===== src/rtl/handshake_arbiter.sv =====
// -----------------------------------------------------------------------------
// handshake_arbiter
//
// Round-robin arbiter that shares one valid/ready receive port between up to
// NUM_MASTERS requesting masters. One master owns the slave port at a time.
// It keeps the port for at most MAX_BURST beats, or until it drops its valid.
// After every release the bus spends exactly one cycle in IDLE, and the search
// for the next owner starts at the master after the one that just released.
//
// Ports
//   sys_clk     in   rising-edge clock
//   reset_n     in   asynchronous active-low reset
//   m_vaild     in   [NUM_MASTERS]            per-master valid
//   m_data      in   [NUM_MASTERS*DATA_WIDTH] master i at [i*DATA_WIDTH +: DATA_WIDTH]
//   m_ready     out  [NUM_MASTERS]            per-master ready (only the owner sees s_ready)
//   s_vaild     out                           valid toward the slave
//   s_data      out  [DATA_WIDTH]             payload toward the slave (0 when idle)
//   s_ready     in                            slave ready
//   grant       out  [NUM_MASTERS]            one-hot current owner, 0 when idle
//   busy        out                           high while a master owns the bus
//   xfer_count  out  [16]                     completed slave-side beats, wraps
// -----------------------------------------------------------------------------
module handshake_arbiter #(
    parameter int NUM_MASTERS = 4,
    parameter int DATA_WIDTH  = 8,
    parameter int MAX_BURST   = 4
) (
    input  logic                              sys_clk,
    input  logic                              reset_n,
    input  logic [NUM_MASTERS-1:0]            m_vaild,
    input  logic [NUM_MASTERS*DATA_WIDTH-1:0] m_data,
    output logic [NUM_MASTERS-1:0]            m_ready,
    output logic                              s_vaild,
    output logic [DATA_WIDTH-1:0]             s_data,
    input  logic                              s_ready,
    output logic [NUM_MASTERS-1:0]            grant,
    output logic                              busy,
    output logic [15:0]                       xfer_count
);

    localparam int IDX_W = (NUM_MASTERS > 1) ? $clog2(NUM_MASTERS) : 1;
    localparam int CNT_W = (MAX_BURST > 1) ? $clog2(MAX_BURST) : 1;
    localparam logic [IDX_W-1:0] LAST_IDX  = IDX_W'(NUM_MASTERS - 1);
    localparam logic [CNT_W-1:0] LAST_BEAT = CNT_W'(MAX_BURST - 1);

    typedef enum logic {
        ST_IDLE  = 1'b0,
        ST_GRANT = 1'b1
    } state_t;

    state_t             state_q, state_d;
    logic [IDX_W-1:0]   owner_q, owner_d;
    logic [IDX_W-1:0]   rr_ptr_q, rr_ptr_d;
    logic [CNT_W-1:0]   beat_cnt_q, beat_cnt_d;
    logic [15:0]        xfer_count_q, xfer_count_d;

    logic                  in_grant;
    logic                  owner_vaild;
    logic                  beat;
    logic [IDX_W-1:0]      owner_next_ptr;
    logic                  req_found;
    logic [IDX_W-1:0]      req_idx;
    logic [DATA_WIDTH-1:0] m_data_arr [NUM_MASTERS];

    // Per-master views: payload slices, and ready/grant decoded from the
    // registered owner so neither output depends on the request inputs.
    for (genvar gi = 0; gi < NUM_MASTERS; gi++) begin : g_master
        assign m_data_arr[gi] = m_data[gi*DATA_WIDTH +: DATA_WIDTH];
        assign m_ready[gi]    = in_grant && (owner_q == IDX_W'(gi)) && s_ready;
        assign grant[gi]      = in_grant && (owner_q == IDX_W'(gi));
    end

    assign in_grant    = (state_q == ST_GRANT);
    assign owner_vaild = m_vaild[owner_q];
    assign beat        = in_grant && owner_vaild && s_ready;

    assign s_vaild    = in_grant && owner_vaild;
    assign s_data     = in_grant ? m_data_arr[owner_q] : '0;
    assign busy       = in_grant;
    assign xfer_count = xfer_count_q;

    assign owner_next_ptr = (owner_q == LAST_IDX) ? '0 : owner_q + IDX_W'(1);

    // Round-robin search: walk offsets from the far end down to 0 so the
    // requester closest to (or at) rr_ptr is the one left in req_idx.
    always_comb begin
        int               cand;
        logic [IDX_W-1:0] cand_idx;
        req_found = 1'b0;
        req_idx   = rr_ptr_q;
        cand      = 0;
        cand_idx  = '0;
        for (int k = NUM_MASTERS - 1; k >= 0; k--) begin
            cand = int'(rr_ptr_q) + k;
            if (cand >= NUM_MASTERS) begin
                cand = cand - NUM_MASTERS;
            end
            cand_idx = IDX_W'(cand);
            if (m_vaild[cand_idx]) begin
                req_found = 1'b1;
                req_idx   = cand_idx;
            end
        end
    end

    always_comb begin
        state_d      = state_q;
        owner_d      = owner_q;
        rr_ptr_d     = rr_ptr_q;
        beat_cnt_d   = beat_cnt_q;
        xfer_count_d = xfer_count_q;

        if (beat) begin
            xfer_count_d = xfer_count_q + 16'd1;
        end

        case (state_q)
            ST_IDLE: begin
                if (req_found) begin
                    state_d    = ST_GRANT;
                    owner_d    = req_idx;
                    beat_cnt_d = '0;
                end
            end
            ST_GRANT: begin
                if (!owner_vaild) begin
                    // Owner withdrew: release without a beat on this edge.
                    state_d  = ST_IDLE;
                    rr_ptr_d = owner_next_ptr;
                end else if (beat) begin
                    if (beat_cnt_q == LAST_BEAT) begin
                        state_d    = ST_IDLE;
                        rr_ptr_d   = owner_next_ptr;
                        beat_cnt_d = '0;
                    end else begin
                        beat_cnt_d = beat_cnt_q + CNT_W'(1);
                    end
                end
                // Slave stall: hold everything, no timeout.
            end
            default: begin
                state_d = ST_IDLE;
            end
        endcase
    end

    always_ff @(posedge sys_clk or negedge reset_n) begin
        if (!reset_n) begin
            state_q      <= ST_IDLE;
            owner_q      <= '0;
            rr_ptr_q     <= '0;
            beat_cnt_q   <= '0;
            xfer_count_q <= '0;
        end else begin
            state_q      <= state_d;
            owner_q      <= owner_d;
            rr_ptr_q     <= rr_ptr_d;
            beat_cnt_q   <= beat_cnt_d;
            xfer_count_q <= xfer_count_d;
        end
    end

endmodule


===== config.mk =====
export PLATFORM = asap7
export DESIGN_NAME = handshake_arbiter
export DESIGN_NICKNAME = d
export VERILOG_FILES = /design/src/rtl/handshake_arbiter.sv
export SDC_FILE = /design/constraint.sdc
export NUM_CORES = 1
export LEC_CHECK = 0
export CAP_MARGIN = 20
export CORE_MARGIN = 2
export CORE_UTILIZATION = 45
export CORNER = BC
export CTS_BUF_LIST = BUFx8_ASAP7_75t_R BUFx16f_ASAP7_75t_R
export DETAILED_ROUTE_END_ITERATION = 12
export DONT_BUFFER_PORTS = 1
export GPL_ROUTABILITY_DRIVEN = 0
export PLACE_DENSITY = 0.65
export SYNTH_ARGS = -nofsm -noshare
export SYNTH_HDL_FRONTEND = slang
export SYNTH_SLANG_ARGS = --single-unit

===== constraint.sdc =====
# times in ps, capacitances in fF
create_clock -name sys_clk -period 280 [get_ports sys_clk]
set_input_delay 28 -clock sys_clk [delete_from_list [all_inputs] [get_ports sys_clk]]
set_output_delay 28 -clock sys_clk [all_outputs]
set_load 5 [all_outputs]

== Yosys cells after proc, flatten, opt, wreduce, memory -nomap -nowiden ==
Index checks and enable logic that the tools add are counted.
Storage, ports and cells
  word-level logic and storage cells: 90
  output and inout port bits: 34
  flip-flop bits (word level): 23
  input port bits: 39
Cells by class
  mux-type cells: 40
  equal/unequal tests: 9
  $lt $le $gt $ge: 10
  reduce and logical (&&, ||, !) cells: 14
  add/sub/neg operators: 10
  bitwise gates (word level): 2
Operator list (number)
  two-way mux 2 bit: 16
  two-way mux 8 bit: 3
  adder 16 x 1 -> 16 bit, second input constant: 1
  binary-select mux 8 bit (select 2 bit): 1
  < comparator 2 x 3 -> 1 bit, second input constant: 5
  two-way mux 1 bit: 13
  >= comparator 3 bit, second input constant: 4
  binary-select mux 1 bit (select 2 bit): 5
  logical AND 1 bit: 10
  != test 2 x 1 -> 1 bit, second input constant: 4
  subtractor 2 x 1 -> 2 bit, second input constant: 4
  adder 2 x 2 -> 3 bit, second input constant: 2
  equality test 2 bit, second input constant: 3
  AND reduction 3 bit: 2
  adder 2 x 1 -> 2 bit, second input constant: 2
  case mux 2 bit (2 select lines): 1
  adder 2 x 1 -> 3 bit, second input constant: 1
  >= comparator 2 x 3 -> 1 bit, second input constant: 1
  NOT 2 -> 3 bit: 1
  equality test 2 x 1 -> 1 bit, second input constant: 1
  logical NOT 2 bit: 1
  != test 2 bit, second input constant: 1
  case mux 1 bit (2 select lines): 1
  AND reduction 2 bit: 1
  NOT 1 bit: 1

== Logic depth before layout (Yosys ltp) ==
Gate-level depths: netlist of run 1.
  depth in word-level cells: 11
  mapped depth: 7
  gate-level depth less buffers: 5

== Worst setup path before layout of run 1 ==
Ideal clock, no wire load.
  path type: flip-flop to flip-flop
  start point: register owner_q[1]
  end point: register xfer_count_q[15], in the netlist xfer_count[15]
  setup slack: 54.4 ps
  clock period less this slack: 225.6 ps
  stages on the path, launching flop included: 7
  data required time: 264.4 ps
  path buffers: 1
  data arrival time: 210.0 ps
  library setup time: 15.6 ps
  cells stage by stage: DFFASRHQNx1 -> INVx3 -> OA211x2 -> OR5x1 -> BUFx6f -> OR5x1 -> XNOR2x1
On the way
  word-level cells in the longest chain between the ends: 4
Ends and longest elaborated chain
  start, declared: line 52  | logic [IDX_W-1:0] owner_q, owner_d;
  start signal, assigned: line 156  | owner_q <= owner_d;
  binary-select mux 1 bit (select 2 bit): line 74  | assign owner_vaild = m_vaild[owner_q];
  two-way mux 1 bit (not written as such): line 74
  logical AND 1 bit (2 in a row): line 75  | assign beat = in_grant && owner_vaild && s_ready;
  end signal, assigned: line 159  | xfer_count_q <= xfer_count_d;
  end, declared: line 55  | logic [15:0] xfer_count_q, xfer_count_d;
No other way between the ends. The select of a mux whose other input is x is not followed.
A chain may end at the register's enable or synchronous reset.

== Final worst setup path of run 1 ==
  start point: register owner_q[0]
  end point: output s_data[3]
On the way
  word-level cells in the longest chain between the ends: 5
Ends and longest elaborated chain
  NOT 2 -> 3 bit (not written as such): line 78  | assign s_data = in_grant ? m_data_arr[owner_q] : '0;
  binary-select mux 8 bit (select 2 bit): line 78
  two-way mux 8 bit (not written as such) (2 in a row): line 78
  two-way mux 8 bit: line 78
  end, declared: line 34  | output logic [DATA_WIDTH-1:0] s_data,
No other way between the ends. The select of a mux whose other input is x is not followed.

==> qor.txt, run 1 <==
number of diodes added for antenna fixing: 0
post-synthesis cell type with the largest combined area: DFFASRHQNx1_ASAP7_75t_R
multi-input gate area in the final layout: 14.2 µm²
WP depth: 5
top cell types by occurrence after synthesis: INVx1_ASAP7_75t_R (27), AO21x1_ASAP7_75t_R (23), DFFASRHQNx1_ASAP7_75t_R (23)
M3 Routed Length: 228 µm
largest cells by area after synthesis: DFFASRHQNx1_ASAP7_75t_R (35%), AO21x1_ASAP7_75t_R (8.0%), AND2x2_ASAP7_75t_R (7.6%)
Netlist cell types: 27
remaining antenna violation count: 0
startpoint class of the critical path: flop
actual transition at the worst max-transition pin: 73.3 ps
static leakage: 14.7 nW
most instantiated library cell after synthesis: INVx1_ASAP7_75t_R
area used by sequential logic in the layout: 8.72 µm²
Slowest cell on crit path: DFFASRHQNx1_ASAP7_75t_R
deepest clock path buffer count: 2
netlist area before placement: 25.2 µm²
logic depth of the worst register-to-register path: 5
type of destination of the critical path: output pin
register area share after synthesis: 0.346
type of the worst setup path: flop to output pin
post-route non-filler standard cell count: 274
CTS tree: built
top fanout value on the critical path: 19
total of endpoints with negative setup slack in the final report: 0
layout filler cell count: 319
final critical-path required period: 256 ps
Reg clk slew, reported paths: 13 ps
unrepaired setup endpoints after global routing: false
wire length of the first global-routing pass: 872 µm
Arrival @ worst endpoint: 228 ps
floorplan core area: 53.9 µm²
sum of buffers and inverters on the critical path: 2
clk sinks: 23
Setup Total Neg Slack: 0 ps
Routed wire per std cell: 2.05 µm
insertion delay of the later-clocked pin in the worst-skew pair: 35 ps
delay contributed by the slowest stage of the critical path: 63 ps
Slew HR: 0.771
total DRC errors in the routed layout: 0
standard-cell row count: 27
First DRT Iteration DRCs: 127
final max-slew violation count: 0
die footprint: 132 µm²
FFs w/ async S/R, synth: 1.00
run status: finished, final reports clean
Max Clk Rate: 3.91 GHz
classification of the worst-slack hold path: primary input to async pin
deepest level of the CTS H-tree: 1
Syn-to-layout area delta: 10.9%
worst-path cell chain: BUFx3, INVx2, AO21x1, OR2x2, OA211x2
starting density of the core: 0.467
layout cell share with drive strength beyond 1: 0.309
number of buffers inserted by port buffering: 0
half-perimeter wire length after detailed placement: 469 µm
buffer type at the clock tree root: BUFx8_ASAP7_75t_R
DRT M2 WL: 206 µm
final worst path period share: 0.914
required time worst endpoint: 252 ps
DIE WIDTH: 11.5 µm
maximum number of pins on one net before global-route repair: 24
Most used DFF post-synth: DFFASRHQNx1_ASAP7_75t_R
post-layout net count: 260
family with the most delay on the worst path: flip-flops
detailed-router iteration count before antenna repair: 2
number of hold violations in the final report: 0
Overflow after GRT: 0
CTS buffer count: 3
power per cell area: 32700 nW/µm²
startpoint of the worst setup timing path: owner_q[0]
vias per inst: 6.69
YS warnings: 1
Global Route Usage Sum: 0.0507
Inst Count DP: 268
detailed-route via count: 1833
VDD IR max: 5.87 mV
via count of the first global-routing pass: 1666
synthesized flop and latch total: 23
M4 Routed Length: 79 µm
max-cap violation count: 0
fraction of post-synthesis cell area in the top cell type by area: 0.346
I/O pin cnt: 73
sum of routed wire length over all layers: 561 µm
die height: 11.5 µm
Mapped Avg Cell Area: 0.127 µm²
Clock Skew: 1.35 ps
worst reg2reg startpoint: owner_q[0]
cell count after synthesis: 198
==> cell type report <==
class | count | share of cell area
inverters | 28 | 0.0455
clock inverters | 1 | 0.00313
flip-flops and latches | 23 | 0.312
clock buffers | 3 | 0.0188
well taps | 54 | 0.0564
repair buffers | 6 | 0.0178
multi-input cells | 136 | 0.510
tie cells | 23 | 0.0361
==> routing by layer <==
layer  GRT usage  part of all wire  vias to the layer above
M2         0.113              0.37                      977
M1             -                 -                      689
M4        0.0236              0.14                       34
M6             0                 0                        0
M3        0.0852              0.41                      133
M7             0                 0                        -
M5        0.0288             0.084                        0
==> cell families (layout without fill, tap and decap cells) <==
| logic type | after synthesis | count (layout) | share of synthesized area |
|---|---|---|---|
| buf+inv | 38 | 38 | 0.0863 |
| compound gates | 43 | 43 | 0.180 |
| xor+xnor | 15 | 15 | 0.0979 |
| other cells | 1 | 23 | 0.00174 |
| simple gates | 78 | 78 | 0.287 |
| flops | 23 | 23 | 0.346 |
==> path summary, 6_finish.rpt <==
path	to	slack, ps
worst max-delay path	s_data[3]	24
max in group asynchronous	rr_ptr_q[1]	263
worst max register to register	xfer_count[10]	38
worst min-delay path	owner_q[0]	2
worst min register to register	beat_cnt_q[0]	49
min in group sys_clk	beat_cnt_q[0]	9
==> power breakdown <==
part           total (mW)  internal (mW)  switching [mW]
clock network      0.0924         0.0509          0.0415
logic               0.569          0.244           0.325
registers           0.250          0.183          0.0668
==> layout by cell type, fill, tap and decap left out <==
cell type,count
INVx4_ASAP7_75t_R,1
OA21x2_ASAP7_75t_R,2
AND2x2_ASAP7_75t_R,22
AO21x1_ASAP7_75t_R,23
AO22x1_ASAP7_75t_R,1
OR4x1_ASAP7_75t_R,12
AND3x1_ASAP7_75t_R,7
OA211x2_ASAP7_75t_R,10
BUFx8_ASAP7_75t_R,3
INVx1_ASAP7_75t_R,26
AND4x1_ASAP7_75t_R,3
NOR2x1_ASAP7_75t_R,6
OR3x1_ASAP7_75t_R,9
DFFASRHQNx1_ASAP7_75t_R,23
NOR3x1_ASAP7_75t_R,1
BUFx3_ASAP7_75t_R,4
OAI21x1_ASAP7_75t_R,2
OA31x2_ASAP7_75t_R,2
OR2x2_ASAP7_75t_R,9
INVx2_ASAP7_75t_R,1
AO32x1_ASAP7_75t_R,2
AOI21x1_ASAP7_75t_R,1
XNOR2x1_ASAP7_75t_R,4
INVx3_ASAP7_75t_R,1
OR5x1_ASAP7_75t_R,4
NAND2x1_ASAP7_75t_R,5
XNOR2x2_ASAP7_75t_R,11
BUFx2_ASAP7_75t_R,2
TIEHIx1_ASAP7_75t_R,23
==> through the flow <==
step | util | area (µm²) | power, mW | hold slack [ps] | setup WS [ps]
floorplan | - | 26.1 | 0.789 | 11.1 | 54.4
global placement | 0.503 | 27.1 | 0.823 | 12.2 | 41.8
detailed placement | 0.503 | 27.1 | 0.825 | 12.2 | 40.3
CTS | 0.517 | 27.9 | 0.919 | 3.60 | 3.16
global route | 0.517 | 27.9 | 0.947 | 3.33 | 16.6
finish | 0.517 | 27.9 | 0.911 | 2.04 | 24.1
==> sequential cells by signal, indices dropped and copies added, names as in the netlist <==
name,count
owner_q,2
rr_ptr_q,2
xfer_count,16
beat_cnt_q,2
busy,1
==> timing repair <==
item	in CTS	in global routing
hold buffers	2	0
endpoints found under the hold margin	24	0
setup buffers	0	0
gates resized for setup	0	1
setup endpoints to repair	0	8
Power figures use the tool's default switching activity.
==> run 2: changes to the inputs <==
--- a/config.mk
+++ b/config.mk
@@ -7,13 +7,14 @@
 export LEC_CHECK = 0
 export CAP_MARGIN = 20
 export CORE_MARGIN = 2
-export CORE_UTILIZATION = 45
+export CORE_UTILIZATION = 63
 export CORNER = BC
 export CTS_BUF_LIST = BUFx8_ASAP7_75t_R BUFx16f_ASAP7_75t_R
+export CTS_CLUSTER_DIAMETER = 5
 export DETAILED_ROUTE_END_ITERATION = 12
 export DONT_BUFFER_PORTS = 1
 export GPL_ROUTABILITY_DRIVEN = 0
-export PLACE_DENSITY = 0.65
+export PLACE_DENSITY = 0.84
 export SYNTH_ARGS = -nofsm -noshare
 export SYNTH_HDL_FRONTEND = slang
 export SYNTH_SLANG_ARGS = --single-unit
==> qor.txt, run 2 (same netlist as run 1, synthesis figures left out) <==
I/O pin cnt: 73
Slew HR: 0.737
Post-CTS Setup Repair Bufs: 0
half-perimeter wire length after detailed placement: 479 µm
layout cell share with drive strength beyond 1: 0.305
Reg clk slew, reported paths: 12 ps
CTS buffer count: 3
Slowest cell on crit path: DFFASRHQNx1_ASAP7_75t_R
placement-stage worst setup slack: 43.2 ps
total design power: 913 µW
cts hold-fix bufs: 2
Global Route Usage Sum: 0.0627
die footprint: 107 µm²
remaining antenna violation count: 0
Overflow after GRT: 0
most frequent standard cell in the layout excluding fill and tap cells: INVx1_ASAP7_75t_R
top fanout value on the critical path: 22
required time worst endpoint: 252 ps
classification of the worst-slack hold path: primary input to async pin
number of buffers inserted by port buffering: 0
CTS tree: built
final max-slew violation count: 0
max-cap violation count: 0
Clock Skew: 1.47 ps
DRT M2 WL: 182 µm
detailed-route via count: 1936
total of endpoints with negative setup slack in the final report: 0
standard-cell row count: 22
Setup Total Neg Slack: 0 ps
worst-path cell chain: BUFx3, INVx1, AO21x1, OR2x2, OA211x2
area used by sequential logic in the layout: 8.72 µm²
via count of the first global-routing pass: 1699
M4 Routed Length: 89 µm
number of diodes added for antenna fixing: 0
deepest level of the CTS H-tree: 1
static leakage: 14.6 nW
number of hold violations in the final report: 0
wire length of the first global-routing pass: 877 µm
clk sinks: 23
vias per inst: 7.33
max reg flops: 16
type of destination of the critical path: output pin
DIE WIDTH: 10.3 µm
starting density of the core: 0.676
total DRC errors in the routed layout: 0
Syn-to-layout area delta: 9.56%
insertion delay of the later-clocked pin in the worst-skew pair: 35 ps
multi-input gate area in the final layout: 14.2 µm²
delay contributed by the slowest stage of the critical path: 56 ps
VDD IR max: 9.95 mV
power per cell area: 33100 nW/µm²
final critical-path required period: 272 ps
deepest clock path buffer count: 2
detailed-router iteration count before antenna repair: 3
M3 Routed Length: 249 µm
run status: finished, final reports clean
die height: 10.3 µm
R2R setup slack: 40 ps
First DRT Iteration DRCs: 24
Final Worst Setup Slack: 8.32 ps
post-layout net count: 260
actual transition at the worst max-transition pin: 84.1 ps
Max Clk Rate: 3.68 GHz
layout filler cell count: 180
Arrival @ worst endpoint: 244 ps
buffer type at the clock tree root: BUFx8_ASAP7_75t_R
unrepaired setup endpoints after global routing: false
floorplan core area: 37.2 µm²
Routed wire per std cell: 2.18 µm
# resized after CTS: 0
sum of routed wire length over all layers: 576 µm
maximum number of pins on one net before global-route repair: 24
type of the worst setup path: flop to output pin
startpoint class of the critical path: flop
most frequent cells in the layout: INVx1_ASAP7_75t_R (27), AO21x1_ASAP7_75t_R (23), DFFASRHQNx1_ASAP7_75t_R (23), TIEHIx1_ASAP7_75t_R (23), AND2x2_ASAP7_75t_R (22)
final worst path period share: 0.970
[run 2: final cells by class]
| class | count | area share |
|---|---|---|
| Tap cell | 44 | 0.0465 |
| Timing Repair Buffer | 6 | 0.0180 |
| Clock buffer | 3 | 0.0190 |
| Tie cell | 23 | 0.0365 |
| Sequential cell | 23 | 0.316 |
| Multi-Input combinational cell | 136 | 0.516 |
| Inverter | 28 | 0.0455 |
| Clock inverter | 1 | 0.00212 |
[run 2: metal layers]
| layer | GRT usage | part of all wire | vias to the layer above |
|---|---|---|---|
| M6 | 0 | 0 | 0 |
| M7 | 0 | 0 | - |
| M5 | 0.0317 | 0.095 | 0 |
| M1 | - | - | 686 |
| M2 | 0.125 | 0.32 | 1017 |
| M3 | 0.115 | 0.43 | 193 |
| M4 | 0.0368 | 0.15 | 40 |
[run 2: path summary, 6_finish.rpt]
| kind | cells past startpoint | endpoint | start |
|---|---|---|---|
| hold reg to reg | 2 | beat_cnt_q[1] | beat_cnt_q[1] |
| max in group asynchronous | 1 | xfer_count[12] | reset_n |
| min in group sys_clk | 2 | beat_cnt_q[0] | s_ready |
| setup / recovery | 5 | s_data[4] | owner_q[0] |
| hold / removal | 1 | xfer_count[4] | reset_n |
| setup reg to reg | 5 | xfer_count[10] | owner_q[1] |
[run 2: report_power, final]
part | switching, mW | internal, mW
logic | 0.332 | 0.244
registers | 0.0652 | 0.183
clock network | 0.0396 | 0.0499
[run 2: per-stage QoR]
stage               instances  area [µm²]  hold WS [ps]   util
global route              264        27.6          3.75  0.741
CTS                       264        27.6          3.92  0.741
finish                    264        27.6          2.02  0.741
floorplan                 220        26.1          11.1      -
detailed placement        258        26.8          11.9  0.721
global placement          258        26.8          11.9  0.721
[run 2: worst max-delay path: cells and delay by family (launching register included)]
family	cells	cell delay [ps]
AO/OA/AOI/OAI	2	60
buffers and inverters	2	73
flip-flops	1	56
AND/OR/NAND/NOR	1	16
==> run 3: changes to the inputs <==
--- a/config.mk
+++ b/config.mk
@@ -6,7 +6,6 @@
 export NUM_CORES = 1
 export LEC_CHECK = 0
 export CAP_MARGIN = 20
-export CORE_MARGIN = 2
 export CORE_UTILIZATION = 63
 export CORNER = BC
 export CTS_BUF_LIST = BUFx8_ASAP7_75t_R BUFx16f_ASAP7_75t_R
@@ -15,6 +14,7 @@
 export DONT_BUFFER_PORTS = 1
 export GPL_ROUTABILITY_DRIVEN = 0
 export PLACE_DENSITY = 0.84
+export SLEW_MARGIN = 20
 export SYNTH_ARGS = -nofsm -noshare
 export SYNTH_HDL_FRONTEND = slang
 export SYNTH_SLANG_ARGS = --single-unit
==> qor.txt, run 3 (same netlist as run 1, synthesis figures left out) <==
max reg flops: 16
floorplan core area: 38.9 µm²
number of diodes added for antenna fixing: 0
First DRT Iteration DRCs: 60
final worst path period share: 0.916
Setup Total Neg Slack: 0 ps
deepest level of the CTS H-tree: 1
worst-case hold slack: 2.09 ps
Global Route Usage Sum: 0.0885
insertion delay of the later-clocked pin in the worst-skew pair: 35 ps
deepest clock path buffer count: 2
wire length of the first global-routing pass: 785 µm
worst-path cell chain: BUFx3, INVx2, AO21x1, OR2x2, OA211x2
total DRC errors in the routed layout: 0
combinational cell fraction of total power: 0.628
sum of routed wire length over all layers: 501 µm
Overflow after GRT: 0
Reg clk slew, reported paths: 13 ps
final critical-path required period: 256 ps
detailed-route via count: 1880
I/O pin cnt: 73
layout cell share with drive strength beyond 1: 0.309
remaining antenna violation count: 0
via count of the first global-routing pass: 1750
share of power burned in the clock network: 0.098
number of buffers inserted by port buffering: 0
number of hold violations in the final report: 0
startpoint of the worst setup timing path: owner_q[0]
layout filler cell count: 201
actual transition at the worst max-transition pin: 72.8 ps
run status: finished, final reports clean
Internal Pwr Total: 477 µW
Switching Share: 0.477
delay contributed by the slowest stage of the critical path: 55 ps
classification of the worst-slack hold path: primary input to async pin
Syn-to-layout area delta: 9.85%
sum of buffers and inverters on the critical path: 2
sequential share of power: 0.273
starting density of the core: 0.647
startpoint class of the critical path: flop
die height: 8.32 µm
CTS buffer count: 3
unrepaired setup endpoints after global routing: false
Post-CTS Setup Repair Bufs: 0
die footprint: 69.2 µm²
VDD IR max: 10.4 mV
power per cell area: 33000 nW/µm²
detailed-router iteration count before antenna repair: 4
worst reg2reg startpoint: owner_q[1]
final max-slew violation count: 0
Routed wire per std cell: 1.88 µm
standard-cell row count: 23
maximum number of pins on one net before global-route repair: 24
most frequent standard cell in the layout excluding fill and tap cells: INVx1_ASAP7_75t_R
clk sinks: 23
Slew HR: 0.772
Slowest cell on crit path: DFFASRHQNx1_ASAP7_75t_R
buffer type at the clock tree root: BUFx8_ASAP7_75t_R
most frequent cells in the layout: INVx1_ASAP7_75t_R (26), AO21x1_ASAP7_75t_R (23), DFFASRHQNx1_ASAP7_75t_R (23), TIEHIx1_ASAP7_75t_R (23), AND2x2_ASAP7_75t_R (22)
post-layout net count: 260
DIE WIDTH: 8.32 µm
type of destination of the critical path: output pin
required time worst endpoint: 252 ps
total of endpoints with negative setup slack in the final report: 0
type of the worst setup path: flop to output pin
family with the most delay on the worst path: buffers and inverters
vias per inst: 7.07
Clock Skew: 1.51 ps
static leakage: 14.6 nW
max-cap violation count: 0
Arrival @ worst endpoint: 228 ps
Sw Pwr: 435 µW
half-perimeter wire length after detailed placement: 403 µm
top fanout value on the critical path: 22
CTS tree: built
Max Clk Rate: 3.90 GHz
## run 3: cell types whose count changed in the layout (fill, tap and decap cells not counted)
cell	delta
INVx1_ASAP7_75t_R	-1
INVx2_ASAP7_75t_R	+1
## run 3: worst reg2reg max path, delay by kind of cell (launching register included)
family / cells / stage delay, ps
simple gates: 2 / 103
buf+inv: 1 / 14
compound gates: 1 / 38
xor+xnor: 1 / 22
flops: 1 / 50
## run 3: path summary, 6_finish.rpt
check                      slack, ps  cells after the start             end
setup / recovery                  24                      5       s_data[5]
hold / removal                     2                      1  xfer_count[13]
setup reg to reg                  41                      5  xfer_count[10]
hold reg to reg                   51                      1   beat_cnt_q[0]
max in group asynchronous        262                      1   beat_cnt_q[0]
min in group sys_clk               8                      2   beat_cnt_q[1]
## run 3: power groups by stage
| stage | sequential, mW | clock (mW) | combinational (mW) |
|---|---|---|---|
| CTS | 0.248 | 0.0903 | 0.573 |
| floorplan | 0.227 | 0 | 0.561 |
| detailed placement | 0.251 | 0 | 0.569 |
| global route | 0.253 | 0.0936 | 0.592 |
| global placement | 0.248 | 0 | 0.560 |
| finish | 0.249 | 0.0898 | 0.573 |
## run 3: timing repair
item,4_1_cts,5_1_grt
resized for setup,0,1
setup endpoints to repair,0,8
hold buffers,2,0
hold endpoints to repair,24,0
## run 3: routing by layer
layer / vias to the layer above / wire length (µm) / global-route usage
M7: - / 0 / 0
M6: 0 / 0 / 0
M1: 688 / - / -
M2: 949 / 148 / 0.169
M3: 189 / 235 / 0.187
M4: 54 / 71 / 0.0433
M5: 0 / 46 / 0.0333
## run 3: cell type report
type / instances / area (µm²) / share of cell area
Clock buffer: 3 / 0.525 / 0.0190
Timing Repair Buffer: 6 / 0.496 / 0.0179
Tie cell: 23 / 1.01 / 0.0364
Multi-Input combinational cell: 136 / 14.2 / 0.515
Tap cell: 46 / 1.34 / 0.0485
Sequential cell: 23 / 8.72 / 0.315
Inverter: 28 / 1.27 / 0.0459
Clock inverter: 1 / 0.0583 / 0.00211
## run 3: metrics by stage
step                instance area, µm²  total power [mW]  utilization  setup WS (ps)  std cells
detailed placement                26.9             0.820        0.692           43.8        260
CTS                               27.6             0.912        0.710           8.16        266
floorplan                         26.1             0.789            -           54.4        220
global route                      27.6             0.939        0.711           19.5        266
finish                            27.6             0.912        0.711           23.5        266
global placement                  26.9             0.808        0.692           48.8        260
